===== config.mk =====
export PLATFORM = ihp-sg13g2
export DESIGN_NAME = mext_unit_flat
export DESIGN_NICKNAME = d
export VERILOG_FILES = /design/src/rtl/mext_unit_pkg.sv /design/src/rtl/mext_unit_if.sv /design/src/rtl/mext_divider.sv /design/src/rtl/mext_unit.sv /design/src/flat_wrapper.sv
export SDC_FILE = /design/constraint.sdc
export NUM_CORES = 1
export LEC_CHECK = 0
export BUFFER_PORTS_ARGS = -buffer_cell sg13g2_buf_2
export CAP_MARGIN = 0
export CORE_MARGIN = 22
export CORE_UTILIZATION = 31
export DETAILED_ROUTE_END_ITERATION = 16
export PLACE_DENSITY = 0.48
export REMOVE_ABC_BUFFERS = 1
export SYNTH_ARGS = -nofsm -noshare
export SYNTH_HDL_FRONTEND = slang
export SYNTH_SLANG_ARGS = --single-unit

===== constraint.sdc =====
create_clock -name clk -period 5.2 [get_ports clk]
set_input_delay 0.26 -clock clk [delete_from_list [all_inputs] [get_ports clk]]
set_output_delay 0.26 -clock clk [all_outputs]
set_load 0.1 [all_outputs]

===== src/rtl/mext_unit_pkg.sv =====
// Shared types and helpers for the RV32M multiply/divide unit.
package mext_unit_pkg;

    localparam int unsigned XLEN  = 32;
    localparam int unsigned ITER  = 32;
    localparam int unsigned PW    = 2 * XLEN;
    localparam int unsigned CNT_W = $clog2(ITER);

    typedef enum logic [2:0] {
        MUL    = 3'd0,
        MULH   = 3'd1,
        MULHSU = 3'd2,
        MULHU  = 3'd3,
        DIV    = 3'd4,
        DIVU   = 3'd5,
        REM    = 3'd6,
        REMU   = 3'd7
    } mulop_t;

    typedef enum logic [1:0] {
        IDLE = 2'd0,
        BUSY = 2'd1,
        DONE = 2'd2
    } mext_state_t;

    // rs1 is treated as signed by every op except the fully unsigned ones
    function automatic logic signed_a(input mulop_t op);
        return (op == MUL) || (op == MULH) || (op == MULHSU) || (op == DIV) || (op == REM);
    endfunction

    function automatic logic signed_b(input mulop_t op);
        return (op == MUL) || (op == MULH) || (op == DIV) || (op == REM);
    endfunction

    function automatic logic is_div(input mulop_t op);
        return (op == DIV) || (op == DIVU) || (op == REM) || (op == REMU);
    endfunction

endpackage


===== src/rtl/mext_unit_if.sv =====
// EX-stage <-> M-extension unit handshake and operand bus.
interface mext_unit_if;
    import mext_unit_pkg::*;

    logic              enable;
    mulop_t            mulop;
    logic [XLEN-1:0]   rs1;
    logic [XLEN-1:0]   rs2;
    logic              hold;
    logic [XLEN-1:0]   out;
    logic              pause;

    modport master (output enable, mulop, rs1, rs2, hold, input out, pause);
    modport slave  (input enable, mulop, rs1, rs2, hold, output out, pause);

endinterface


===== src/rtl/mext_divider.sv =====
// Restoring radix-2 divider step on unsigned magnitudes; one quotient bit per step.
module mext_divider
    import mext_unit_pkg::*;
(
    input  logic            clk,
    input  logic            rst,
    input  logic            load,
    input  logic            step,
    input  logic [XLEN-1:0] dividend,
    input  logic [XLEN-1:0] divisor,
    output logic [XLEN-1:0] quo_next_c,
    output logic [XLEN-1:0] rem_next_c
);

    logic [XLEN-1:0] quo_q;
    logic [XLEN-1:0] rem_q;
    logic [XLEN-1:0] dvs_q;
    logic [XLEN:0]   trial;

    // rem_q < divisor always holds, so bit XLEN of the trial is the borrow
    always_comb begin
        trial = {rem_q, quo_q[XLEN-1]} - {1'b0, dvs_q};
        if (!trial[XLEN]) begin
            rem_next_c = trial[XLEN-1:0];
            quo_next_c = {quo_q[XLEN-2:0], 1'b1};
        end else begin
            rem_next_c = {rem_q[XLEN-2:0], quo_q[XLEN-1]};
            quo_next_c = {quo_q[XLEN-2:0], 1'b0};
        end
    end

    always_ff @(posedge clk or posedge rst) begin
        if (rst) begin
            quo_q <= '0;
            rem_q <= '0;
            dvs_q <= '0;
        end else if (load) begin
            quo_q <= dividend;
            rem_q <= '0;
            dvs_q <= divisor;
        end else if (step) begin
            quo_q <= quo_next_c;
            rem_q <= rem_next_c;
        end
    end

endmodule


===== src/rtl/mext_unit.sv =====
// Multi-cycle RV32M multiply/divide unit for EX: stalls via pause, result on out.
module mext_unit
    import mext_unit_pkg::*;
(
    input  logic       clk,
    input  logic       rst,
    mext_unit_if.slave bus
);

    mext_state_t      state_q, state_d;
    mulop_t           op_q;
    logic             neg_q;
    logic [CNT_W-1:0] cnt_q;
    logic [XLEN-1:0]  mcand_q;
    logic [PW-1:0]    prod_q;
    logic [XLEN-1:0]  out_q;

    logic             start, step, finish;
    logic             sa, sb, special, neg_start;
    logic [XLEN-1:0]  mag_a, mag_b, special_res;
    logic [XLEN:0]    sum;
    logic [PW-1:0]    prod_next, prod_fix;
    logic [XLEN-1:0]  quo_next, rem_next, res_c;

    // Operand decode on the live bus, used only on the start cycle
    always_comb begin
        sa          = signed_a(bus.mulop) & bus.rs1[XLEN-1];
        sb          = signed_b(bus.mulop) & bus.rs2[XLEN-1];
        mag_a       = sa ? -bus.rs1 : bus.rs1;
        mag_b       = sb ? -bus.rs2 : bus.rs2;
        special     = 1'b0;
        special_res = '0;
        if (is_div(bus.mulop)) begin
            if (bus.rs2 == '0) begin
                special     = 1'b1;
                special_res = ((bus.mulop == DIV) || (bus.mulop == DIVU)) ? '1 : bus.rs1;
            end else if (((bus.mulop == DIV) || (bus.mulop == REM)) &&
                         (bus.rs1 == {1'b1, {(XLEN-1){1'b0}}}) && (bus.rs2 == '1)) begin
                special     = 1'b1;
                special_res = (bus.mulop == DIV) ? bus.rs1 : '0;
            end
        end
        // Remainder follows the dividend sign; product and quotient follow sign difference
        neg_start = (bus.mulop == REM) ? sa : (sa ^ sb);
    end

    // Shift-add multiply step: accumulate into the high half, shift right
    always_comb begin
        sum       = {1'b0, prod_q[PW-1:XLEN]} + (prod_q[0] ? {1'b0, mcand_q} : '0);
        prod_next = {sum, prod_q[XLEN-1:1]};
        prod_fix  = neg_q ? -prod_next : prod_next;
    end

    always_comb begin
        res_c = '0;
        unique case (op_q)
            MUL:                 res_c = prod_fix[XLEN-1:0];
            MULH, MULHSU, MULHU: res_c = prod_fix[PW-1:XLEN];
            DIV, DIVU:           res_c = neg_q ? -quo_next : quo_next;
            REM, REMU:           res_c = neg_q ? -rem_next : rem_next;
        endcase
    end

    mext_divider u_div (
        .clk        (clk),
        .rst        (rst),
        .load       (start),
        .step       (step),
        .dividend   (mag_a),
        .divisor    (mag_b),
        .quo_next_c (quo_next),
        .rem_next_c (rem_next)
    );

    always_ff @(posedge clk or posedge rst) begin
        if (rst) state_q <= IDLE;
        else     state_q <= state_d;
    end

    always_comb begin
        state_d = state_q;
        start   = 1'b0;
        step    = 1'b0;
        finish  = 1'b0;
        case (state_q)
            IDLE: begin
                if (bus.enable) begin
                    start   = 1'b1;
                    state_d = special ? DONE : BUSY;
                end
            end
            BUSY: begin
                if (!bus.enable) begin
                    state_d = IDLE;
                end else begin
                    step = 1'b1;
                    if (cnt_q == CNT_W'(ITER - 1)) begin
                        finish  = 1'b1;
                        state_d = DONE;
                    end
                end
            end
            DONE: begin
                if (!bus.hold) state_d = IDLE;
            end
            default: state_d = IDLE;
        endcase
    end

    always_ff @(posedge clk or posedge rst) begin
        if (rst) begin
            op_q    <= MUL;
            neg_q   <= 1'b0;
            cnt_q   <= '0;
            mcand_q <= '0;
            prod_q  <= '0;
            out_q   <= '0;
        end else begin
            if (start) begin
                op_q    <= bus.mulop;
                neg_q   <= neg_start;
                cnt_q   <= '0;
                mcand_q <= mag_a;
                prod_q  <= {{XLEN{1'b0}}, mag_b};
                if (special) out_q <= special_res;
            end
            if (step) begin
                prod_q <= prod_next;
                cnt_q  <= cnt_q + CNT_W'(1);
            end
            if (finish) out_q <= res_c;
        end
    end

    assign bus.pause = bus.enable & (state_q != DONE) & ~rst;
    assign bus.out   = out_q;

endmodule


===== src/flat_wrapper.sv =====
// flat-port wrapper written by rule: the top's interface ports become plain ports
module mext_unit_flat import mext_unit_pkg::*;
  (clk, rst, bus_enable, bus_mulop, bus_rs1, bus_rs2, bus_hold, bus_out, bus_pause);
  mext_unit_if bus_i ();
  input  logic clk;
  input  logic rst;
  input wire logic [$bits(bus_i.enable)-1:0] bus_enable;
  input wire logic [$bits(bus_i.mulop)-1:0] bus_mulop;
  input wire logic [$bits(bus_i.rs1)-1:0] bus_rs1;
  input wire logic [$bits(bus_i.rs2)-1:0] bus_rs2;
  input wire logic [$bits(bus_i.hold)-1:0] bus_hold;
  output wire logic [$bits(bus_i.out)-1:0] bus_out;
  output wire logic [$bits(bus_i.pause)-1:0] bus_pause;
  assign bus_i.enable = bus_enable;
  assign bus_i.mulop = bus_mulop;
  assign bus_i.rs1 = bus_rs1;
  assign bus_i.rs2 = bus_rs2;
  assign bus_i.hold = bus_hold;
  assign bus_out = bus_i.out;
  assign bus_pause = bus_i.pause;
  mext_unit u_core (.clk(clk), .rst(rst), .bus(bus_i));
endmodule

Word-level counts from Yosys, hierarchy flattened:

Index checks and enable logic that the tools add are counted.

* register bits: 235
* bits in latches: 0
* bits in writable memories: 0
* ROM bits: 0
* output and inout bits: 33
* logic and storage cells: 111
* memories kept: 0

* add/sub/neg operators: 8
* multiply operators: 0
* divide/modulo/power cells: 0
* magnitude comparators: 0
* equality and inequality tests: 22
* shift-type cells: 0
* muxes and demuxes: 41
* bitwise logic cells: 6
* reductions and logical operators: 24

Operators by type and width (count)
* 32-bit two-way mux: 18
* 64-bit two-way mux: 3
* 32-bit negation: 4
* 32-bit one-hot mux with 4 select lines: 1
* 32-bit equality test (second input constant): 2
* 64-bit negation: 1
* 32-bit by 33-bit adder with 33-bit output: 1
* 33-bit by 32-bit subtractor with 33-bit output: 1
* 32-bit zero test: 1
* 3-bit equality test (second input constant): 8
* 1-bit two-way mux: 11
* 1-bit logical OR: 10
* 2-bit two-way mux: 5
* 5-bit two-way mux: 2
* 3-bit by 2-bit equality test with 1-bit output (second input constant): 3
* 3-bit by 1-bit equality test with 1-bit output (second input constant): 2
* 3-bit zero test: 2
* 2-bit != test (second input constant): 3
* 2-bit one-hot mux with 3 select lines: 1
* 2-bit nonzero test: 3
* 5-bit by 1-bit adder with 5-bit output (second input constant): 1
* 5-bit equality test (second input constant): 1
* 1-bit AND: 4
* 2-bit OR reduction: 2
* 10 further kinds: 11

Longest topological paths before layout:

Gate-level depths: netlist of run 1.

* word-level depth: 10
* depth in mapped cells: 26
* gate-level depth less buffers: 16

Cells and area by module:

From an unflattened synthesis of run 1, not the netlist that was laid out.

* cells, all modules: 2913
* area, all modules: 37783.4 um2

Modules (own cells, without submodules)
* mext_unit: instances 1, cells each 2110, area each 26351.0 um2
* mext_divider: instances 1, cells each 803, area each 11432.4 um2

Worst setup path before layout of run 1:

Ideal clock, no wire load.

* kind: reg-to-reg
* start point: register u_core.u_div.quo_q[31]
* end point: register u_core.out_q[29], in the netlist u_core.bus.out[29]
* library setup time: 134 ps
* arrival: 2861 ps
* required time: 5066 ps
* path slack: 2206 ps
* stages on the path, launching flop included: 24
* buffers on the path: 7
* period minus slack after synthesis: 2994 ps
* cell sequence: dfrbpq_1 -> buf_8 -> nand2b_2 -> buf_4 -> a221oi_1 -> or3_1 -> a221oi_1 -> buf_4 -> o21ai_1 -> buf_4 -> a21o_2 -> a221oi_1 -> buf_8 -> nand2_1 -> xor2_1 -> and4_1 -> buf_2 -> nand4_1 -> buf_4 -> nor4_2 -> nand3_1 -> nor2b_1 -> nor4_2 -> nand4_1

* longest elaborated chain between the ends: 6

Ends and longest elaborated chain
* start: declaration: RTL line mext_divider.sv:15 `logic [XLEN-1:0] quo_q;`
* start signal: assignment: RTL line mext_divider.sv:38 `quo_q <= dividend;`
* start signal: assignment: RTL line mext_divider.sv:42 `quo_q <= quo_next_c;`
* 33-bit by 32-bit subtractor with 33-bit output: RTL line mext_divider.sv:22 `trial = {rem_q, quo_q[XLEN-1]} - {1'b0, dvs_q};`
* 32-bit two-way mux / 1-bit two-way mux (equally long branches): RTL line mext_divider.sv:23 `if (!trial[XLEN]) begin`
* 32-bit negation, on equally long branches: RTL line mext_unit.sv:60, mext_unit.sv:59
* 32-bit two-way mux, on equally long branches: RTL line mext_unit.sv:60, mext_unit.sv:59
* 32-bit one-hot mux with 4 select lines *: RTL line mext_unit.sv:56 `unique case (op_q)`
* 32-bit two-way mux *: RTL line mext_unit.sv:131 `if (finish) out_q <= res_c;`
* end signal: assignment: RTL line mext_unit.sv:125 `if (special) out_q <= special_res;`
* end signal: assignment: RTL line mext_unit.sv:131
* end: declaration: RTL line mext_unit.sv:16 `logic [XLEN-1:0] out_q;`

Every way passes the cells marked *; elsewhere a longest branch is shown, timed or not.
A chain may end at the register's enable or synchronous reset.

Worst setup path after layout of run 1:

Ends and elaborated chain as after synthesis.

==> impl_metrics.ini, run 1 <==
[cells_and_area]
final_cells = 2991
layout_commonest_cell = nand2_1
syn_to_final_growth_pct = 2.73
antenna_cells = 0
final_cell_mix = nand2_1 (444), o21ai_1 (420), nor2_1 (258), dfrbpq_1 (235), buf_1 (226)
drive_gt1_share_pct = 5.88
fin_area_um2 = 38900
nets = 3061

[min_path]
min-delay-start = bus_hold
worstHoldEndpoint = u_core.state_q[1]
whs_path_depth = 2
hp-class = in2reg

[route]
antenna_left = 0
dr.pass1.iters = 5
wl_metal3_um = 47300
vias = 20400
drc = 0
metal2Wirelength_um = 48300
first_iter_violations = 1163
routedWlPerCell_um = 33.2
drt_wl_total_um = 99300
wl_metal4_um = 3650
avgViaCountPerCell = 6.83

[run_status]
status = finished clean

[placed_design]
dp_hpwl_um = 83100
gp_congestion = 0.493
io_buffers = 103
dpl_cell_area_um2 = 37000
dp.cells = 2949
dp_worst_setup_slack_ps = 594

[global_route]
grt_start_max_net_pins = 9
overflow = 0
grt_pass1_wl_um = 146000
grtUsageTotal_pct = 8.15
antenna_found_initial = 0
grt_pass1_vias = 20300

[clock_network]
cts_setup_buffers = 0
ctsRootBufferMaster = buf_16
cts_tree = done
holdBufCountCts = 0
clock_sinks = 235
ctsResizeCount = 0
cts-buffers-inserted = 39
path_clk_slew_ps = 20
worstSkewPairLatency_ps = 270
htreeDepth = 3
clockBufferDepth = 3

[critical_path]
worstPathCellList = nand2b_2 > a221oi_1 > or3_1 > a221oi_1 > o21ai_1 > a21o_2 > a221oi_1 > buf_2 > buf_1 > nand2_1 > xnor2_1 > nor3_2 > nand4_1 > nor4_2 > nand3_1 > nor2b_1 > nor4_2 > nand4_1
slowest_delay_ps = 560
reg2reg_from = u_core.u_div.quo_q[31]
cp_num_buf_inv = 2
start_kind = flip-flop
rrSetupSlack_ps = 730
ff2ff_path_depth = 18
cp_top_family = simple AND/OR/NAND/NOR gates
r2r-end = u_core.bus.out[29]
worstSetupPathType = reg2reg
worstPathArrival_ps = 4610
cpMostUsedCell = a221oi_1
cp_max_fo = 8
cp-end-kind = flip-flop
critPathSlowestCell = a221oi_1
crit_required_ps = 5340

[pwr]
power_density_nw_per_um2 = 160
vdd_drop_max_mv = 3.92
p_leak_nw = 5310

[logic_synthesis]
syn-cell-area_um2 = 37900
synthCells = 3035
ys_seq_area_share_pct = 30.4
synth_cell_type_count = 38
synth-seq-cells = 235
synth_flop_cell = dfrbpq_1
syn_avg_cell_area_um2 = 12.5
synth.yosys.warnings = 1

[floorplanning]
start_util_pct = 31.2
taps = 0
dieArea_um2 = 155000
num_rows = 92
core_area_um2 = 122000
io_pins = 104
die_y_um = 394
die_x_um = 394

[sta]
rsz0062_at_grt = no
fin_worst_skew_ps = 6.43
fanout_violations = 0
setup_slack_ps = 733
max_freq_mhz = 224
tightest_slew_ps = 669
setup_viol = 0
min_period_ps = 4470
maxSlewViolCount = 0
max_slew_margin_pct = 73.3
fin_tns_setup_ps = 0
hold_viol = 0
fin_crit_sh_pct = 85.9

[job]
maxCapViolCount = 0
cells in the mapped netlist (59+ instances only):
| master | number | area share, % |
|---|---|---|
| nand2_1 | 444 | 8.5 |
| o21ai_1 | 420 | 10 |
| buf_1 | 328 | 6.3 |
| nor2_1 | 258 | 4.9 |
| dfrbpq_1 | 235 | 30 |
| a21oi_1 | 193 | 4.6 |
| xnor2_1 | 174 | 6.7 |
| inv_1 | 113 | 1.6 |
| xor2_1 | 104 | 4.0 |
| nand3_1 | 73 | 1.7 |
| nand2b_1 | 62 | 1.5 |
| nor3_1 | 62 | 1.5 |
| nand4_1 | 61 | 1.8 |
| buf_2 | 59 | 1.4 |
kinds of logic (layout without fill, tap and decap cells):
| kind of cell | after synthesis | after routing | share of synthesized area (%) |
|---|---|---|---|
| buf+inv | 533 | 489 | 10.8 |
| mux | 32 | 32 | 1.53 |
| simple gates | 1205 | 1205 | 27.3 |
| flops | 235 | 235 | 30.4 |
| xor+xnor | 278 | 278 | 10.6 |
| compound gates | 752 | 752 | 19.3 |
per-layer routing:
metal	global-route usage [%]	vias to the layer above	share of wire [%]
Metal5	0	-	0.018
Metal4	0.177	6	3.7
Metal3	14.0	562	48
Metal2	18.8	9677	49
Metal1	-	10200	-
flip-flops by register name (all words and copies together), names as in the netlist:
register            flops
u_core.bus.out         32
u_core.u_div.quo_q     32
u_core.op_q             3
u_core.u_div.dvs_q     32
u_core.neg_q            1
u_core.cnt_q            5
u_core.mcand_q         32
u_core.u_div.rem_q     32
u_core.prod_q          64
u_core.state_q          2
area by class of cell:
cell class / instances / area, um2
Multi-Input combinational cell: 2267 / 22300
Clock buffer: 42 / 1910
Timing Repair Buffer: 331 / 2590
Sequential cell: 235 / 11500
Fill cell: 8216 / 82600
Inverter: 116 / 637
through the flow:
step	hold slack [ps]	power, W	utilization (%)
floorplan	272	0.00398	-
global placement	284	0.00443	30.5
detailed placement	285	0.00445	30.5
CTS	137	0.00623	32.0
global route	125	0.00650	32.0
finish	179	0.00622	32.0
worst max-delay path by stage:
| stage | slack (ps) | depth (start not counted) | from | end |
|---|---|---|---|---|
| 6_report | 730 | 18 | u_core.u_div.quo_q[31] | u_core.bus.out[29] |
| 5_1_grt | 200 | 18 | u_core.u_div.quo_q[31] | u_core.bus.out[29] |
| 4_1_cts | 600 | 18 | u_core.u_div.quo_q[31] | u_core.bus.out[29] |
| 3_5_place_dp | 590 | 18 | u_core.u_div.quo_q[31] | u_core.bus.out[29] |
| 3_3_place_gp | 740 | 18 | u_core.u_div.quo_q[31] | u_core.bus.out[29] |
| 2_1_floorplan | -1340 | 8 | bus_enable | u_core.bus.out[26] |
power breakdown:
group,internal (W),switching (W),total [W]
sequential,0.00272,0.000198,0.00292
combinational,0.000562,0.000961,0.00152
clock,0.00117,0.000594,0.00177
total,0.00446,0.00175,0.00622
worst reg2reg max path: cells and delay by family, from the launching register on:
family / cells / stage delay (ps)
flops: 1 / 260
xor+xnor: 1 / 130
compound gates: 5 / 1460
simple gates: 10 / 2020
buf+inv: 2 / 450
Note: power is estimated with default switching activity, not from simulation.
==> run 2, diff against run 1 <==
--- a/config.mk
+++ b/config.mk
@@ -12,3 +12,3 @@
 export DETAILED_ROUTE_END_ITERATION = 16
-export PLACE_DENSITY = 0.48
+export PLACE_DENSITY = 0.54
 export REMOVE_ABC_BUFFERS = 1
==> constraint.sdc (replaced) <==
create_clock -name clk -period 5.2 [get_ports clk]
set_input_delay 1.04 -clock clk [delete_from_list [all_inputs] [get_ports clk]]
set_output_delay 1.04 -clock clk [all_outputs]
set_load 0.1 [all_outputs]
==> run 2 against run 1 <==
Die area unchanged. Final area up 0.12%. Sequential cell count unchanged. Clock skew up 5.1 ps. First-iteration DRC count down 5.0%. Sequential power about the same. Setup slack better by 150 ps. Combinational power up 3%. Utilization about the same. Largest power group unchanged. Hold slack better by 110 ps. Critical path type is now in2reg.
==> impl_metrics.ini, run 2 (synthesized netlist as in run 1, its figures left out) <==
[cells_and_area]
largest_reg_flops = 64
syn_to_final_growth_pct = 2.85
fin_area_um2 = 39000
nets = 3067
top_register = u_core.prod_q
final_cell_mix = nand2_1 (444), o21ai_1 (420), nor2_1 (258), dfrbpq_1 (235), buf_1 (230)
utilization_pct = 32.1
drive_gt1_share_pct = 5.94
layout_commonest_cell = nand2_1
antenna_cells = 0
n_fill_cell = 8241

[clock_network]
holdBufCountCts = 0
htreeDepth = 3
ctsRootBufferMaster = buf_16
cts_tree = done
clockBufferDepth = 3
clock_sinks = 235
path_clk_slew_ps = 30
ctsResizeCount = 0
worstSkewPairLatency_ps = 270
cts-buffers-inserted = 39
cts_setup_buffers = 0

[floorplanning]
io_pins = 104
dieArea_um2 = 155000
die_y_um = 394
die_x_um = 394
num_rows = 92
core_area_um2 = 122000
start_util_pct = 31.2
taps = 0

[route]
dr.pass1.iters = 5
antenna_left = 0
first_iter_violations = 1105
drt_wl_total_um = 101000
routedWlPerCell_um = 33.6
drc = 0
avgViaCountPerCell = 6.70
vias = 20100

[sta]
rsz0062_at_grt = no
fanout_violations = 0
min_period_ps = 4320
tightest_slew_ps = 697
fin_crit_sh_pct = 83.1
maxSlewViolCount = 0
max_freq_mhz = 231
fin_worst_skew_ps = 11.6
max_slew_margin_pct = 72.2
hold_viol = 0
setup_viol = 0

[global_route]
grt_pass1_wl_um = 149000
grt_pass1_vias = 20300
overflow = 0
grtUsageTotal_pct = 8.32
grt_start_max_net_pins = 9
antenna_found_initial = 0

[min_path]
hp-class = reg2reg

[placed_design]
dpl_cell_area_um2 = 37100
io_buffers = 103
dp_hpwl_um = 83400
gp_congestion = 0.520

[critical_path]
cp_num_buf_inv = 3
cp_max_fo = 7
crit_required_ps = 5350
worstPathCellList = buf_2 > nor4_2 > and4_1 > nand4_1 > nor4_2 > and4_1 > nand4_1 > nor2_1 > nand2b_1 > nor2_1 > nor2_1 > nor3_1 > nor2_1 > buf_1 > buf_1 > nand2_1 > o21ai_1 > a221oi_1 > o21ai_1
start_kind = primary input
cp_top_family = simple AND/OR/NAND/NOR gates
worstSetupPathType = in2reg
slowest_delay_ps = 420
critPathSlowestCell = nor4_2
worstPathArrival_ps = 4470
cpMostUsedCell = nor2_1
cp-end-kind = flip-flop

[pwr]
p_sw_share_pct = 28.9
power_density_nw_per_um2 = 161
power_switching_w = 0.00182
vdd_drop_max_mv = 12.1
p_leak_nw = 5300
intPower_w = 0.00446
pwr-share-seq_pct = 46.5
pwr-share-comb_pct = 24.9
clkPwrFrac_pct = 28.6

[run_status]
status = finished clean

[job]
maxCapViolCount = 0
[run 2: through the flow]
stage	setup TNS [ps]	worst slack [ps]	total power (W)	cells	hold WS (ps)
3_5_place_dp	0	648	0.00448	2955	288
4_1_cts	0	949	0.00627	2997	294
3_3_place_gp	0	731	0.00448	2955	282
2_1_floorplan	-60880	-2120	0.00398	2618	272
6_report	0	879	0.00628	2997	291
5_1_grt	0	538	0.00654	2997	314
[run 2: worst register-to-register path, stage by stage (launching register included)]
cell	delay (ps)
dfrbpq_1	310
buf_1	190
a22oi_1	110
a21oi_1	130
nor4_1	210
nor3_2	130
a221oi_1	500
o21ai_1	370
o21ai_1	370
and4_1	250
a221oi_1	110
nor2_1	190
mux2_1	210
xnor2_1	220
nand4_1	380
o21ai_1	200
or3_1	130
nand4_1	110
[run 2: power groups by stage]
stage	combinational [W]	clock, W	sequential, W
2_1_floorplan	0.00103	0	0.00294
3_3_place_gp	0.00154	0	0.00294
3_5_place_dp	0.00154	0	0.00294
4_1_cts	0.00155	0.00180	0.00292
5_1_grt	0.00172	0.00187	0.00295
6_report	0.00156	0.00179	0.00292
[run 2: layer usage]
metal	wire length (um)	vias up	global-route usage, %
Metal3	52100	423	15.6
Metal5	340	-	0.0548
Metal1	-	10200	-
Metal2	45900	9450	17.6
Metal4	2450	26	0.114
[run 2: final timing paths]
kind | start | to | slack (ps) | cells past startpoint
max | bus_rs1[1] | u_core.bus.out[25] | 880 | 19
min | u_core.prod_q[45] | u_core.prod_q[45] | 290 | 2
max reg2reg | u_core.prod_q[0] | u_core.bus.out[29] | 950 | 17
min reg2reg | u_core.prod_q[45] | u_core.prod_q[45] | 290 | 2
max in group asynchronous | rst | u_core.mcand_q[0] | 2850 | 7
min in group asynchronous | rst | u_core.u_div.quo_q[28] | 1150 | 2
[run 2: final cells by class]
class / instances / area (um2) / share of cell area [%]
repair buffers: 337 / 2640 / 6.77
inverters: 116 / 637 / 1.63
flip-flops and latches: 235 / 11500 / 29.5
multi-input cells: 2267 / 22300 / 57.2
clock buffers: 42 / 1910 / 4.89
==> run 3, diff against run 2 <==
- PLACE_DENSITY: 0.54 -> 0.55
- clock period: 5.2 -> 3.65 ns (I/O delays scaled with it)
==> run 3 against run 2 <==
Clock power is 42% higher. Count of clock-buffer cells in the layout stayed put. Sequential power is 42% higher. Sequential cell count stayed put. Final cell count is 3.4% higher. Wire length is 0.67% higher. Register-to-register slack worse by 700 ps. Non-clock buffer count is 102 higher. Critical endpoint is now u_core.bus.out[26]. Largest cell class unchanged.
==> impl_metrics.ini, run 3 (synthesized netlist as in run 1, its figures left out) <==
[min_path]
worstHoldEndpoint = u_core.mcand_q[28]
min-delay-start = u_core.mcand_q[28]
whs_path_depth = 2
hp-class = reg2reg

[pwr]
pwr-share-seq_pct = 46.0
power_switching_w = 0.00261
pwr-share-comb_pct = 25.7
p_leak_nw = 5260
clkPwrFrac_pct = 28.2
p_total_w = 0.00904
p_sw_share_pct = 28.9
vdd_drop_max_mv = 26.3
power_density_nw_per_um2 = 227
intPower_w = 0.00642

[placed_design]
gp_congestion = 0.522
dp_hpwl_um = 83900
dpl_cell_area_um2 = 37900
dp_worst_setup_slack_ps = 72.7
io_buffers = 103

[floorplanning]
num_rows = 92
die_x_um = 394
core_area_um2 = 122000
dieArea_um2 = 155000
io_pins = 104
start_util_pct = 31.2
die_y_um = 394
taps = 0

[critical_path]
start_kind = flip-flop
r2r-end = u_core.bus.out[26]
reg2reg_from = u_core.prod_q[0]
critPathSlowestCell = xor2_1
crit_required_ps = 3790
ff2ff_path_depth = 19
cp-end-kind = flip-flop
slowest_delay_ps = 330
rrSetupSlack_ps = 250
worstPathArrival_ps = 3540
cp_max_fo = 7
worstPathCellList = buf_2 > buf_2 > o21ai_1 > or2_1 > a21oi_1 > o21ai_1 > nand4_1 > nand4_1 > nand3_1 > a221oi_1 > buf_1 > o21ai_1 > a221oi_1 > xor2_1 > buf_1 > nand4_1 > mux2_1 > a221oi_1 > a22oi_1
worstSetupPathType = reg2reg

[cells_and_area]
drive_gt1_share_pct = 6.52
nets = 3169
largest_reg_flops = 64
syn_to_final_growth_pct = 5.08
fin_area_um2 = 39800
antenna_cells = 0
layout_commonest_cell = nand2_1
top_register = u_core.prod_q
final_cell_mix = nand2_1 (444), o21ai_1 (420), buf_1 (309), nor2_1 (258), dfrbpq_1 (235)
n_fill_cell = 8185

[sta]
hold_viol = 0
fin_crit_sh_pct = 93.3
maxSlewViolCount = 0
rsz0062_at_grt = yes
max_slew_margin_pct = 78.6
fin_worst_skew_ps = 8.24
setup_viol = 0
fanout_violations = 0
setup_slack_ps = 246
min_period_ps = 3400
tightest_slew_ps = 536
max_freq_mhz = 294

[route]
wl_metal4_um = 2940
drt_wl_total_um = 101000
vias = 20500
dr.pass1.iters = 5
antenna_left = 0
avgViaCountPerCell = 6.61
wl_metal3_um = 52000
first_iter_violations = 1170
metal2Wirelength_um = 46100
drc = 0
routedWlPerCell_um = 32.7

[clock_network]
holdBufCountCts = 0
clock_sinks = 235
ctsRootBufferMaster = buf_16
htreeDepth = 3
cts_tree = done
path_clk_slew_ps = 30
clockBufferDepth = 3
worstSkewPairLatency_ps = 270
cts-buffers-inserted = 39

[global_route]
grtUsageTotal_pct = 8.32
antenna_found_initial = 0
grt_pass1_wl_um = 149000
grt_pass1_vias = 20400
overflow = 0
grt_start_max_net_pins = 9

[run_status]
status = finished clean

[job]
maxCapViolCount = 0
## run 3: layout make-up
cell class	count	area [um2]	share of cell area, %
multi-input combinational	2267	22300	56.0
sequential	235	11500	28.9
timing repair buffer	439	3470	8.72
clock buffer	42	1910	4.78
inverter	116	637	1.60
## run 3: per-layer routing
metal,GRT usage [%],share of wire (%)
Metal5,0.0811,0.32
Metal4,0.269,2.9
Metal3,15.6,51
Metal2,17.4,46
## run 3: worst max path at each step
stage,to,start,depth (start not counted),slack (ps)
floorplan,u_core.bus.out[26],bus_enable,8,-3360
global placement,u_core.bus.out[22],bus_rs2[1],19,80
detailed placement,u_core.bus.out[22],bus_rs2[1],19,70
CTS,u_core.bus.out[28],u_core.u_div.dvs_q[2],20,170
global route,u_core.bus.out[27],u_core.prod_q[0],19,-4
finish,u_core.bus.out[26],u_core.prod_q[0],19,250
## run 3: power groups by stage
stage / clock network (W) / logic (W) / registers (W)
6_report: 0.00255 / 0.00233 / 0.00416
3_3_place_gp: 0 / 0.00228 / 0.00418
3_5_place_dp: 0 / 0.00229 / 0.00418
4_1_cts: 0.00256 / 0.00230 / 0.00416
5_1_grt: 0.00266 / 0.00256 / 0.00420
2_1_floorplan: 0 / 0.00147 / 0.00419
## run 3: repair_timing
item | 4_1_cts | 5_1_grt
resized for setup | 0 | 1
setup buffers | 0 | 5
endpoints found under the setup margin | 0 | 11
## run 3: critical path: cells and delay by family, from the launching register on
| kind | cells | cell delay (ps) |
|---|---|---|
| buffers and inverters | 4 | 600 |
| AND/OR/NAND/NOR | 5 | 780 |
| multiplexers | 1 | 170 |
| AO/OA/AOI/OAI | 8 | 1130 |
| XOR/XNOR | 1 | 330 |
| flip-flops | 1 | 270 |
## run 3: metrics by stage
step	hold WS (ps)	instances	utilization [%]	setup TNS [ps]
after floorplan	272	2618	-	-479670
after global placement	289	3052	31.1	0
after detailed placement	294	3052	31.1	0
after CTS	300	3094	32.7	0
after global routing	325	3099	32.8	-3.55
final	295	3099	32.8	0
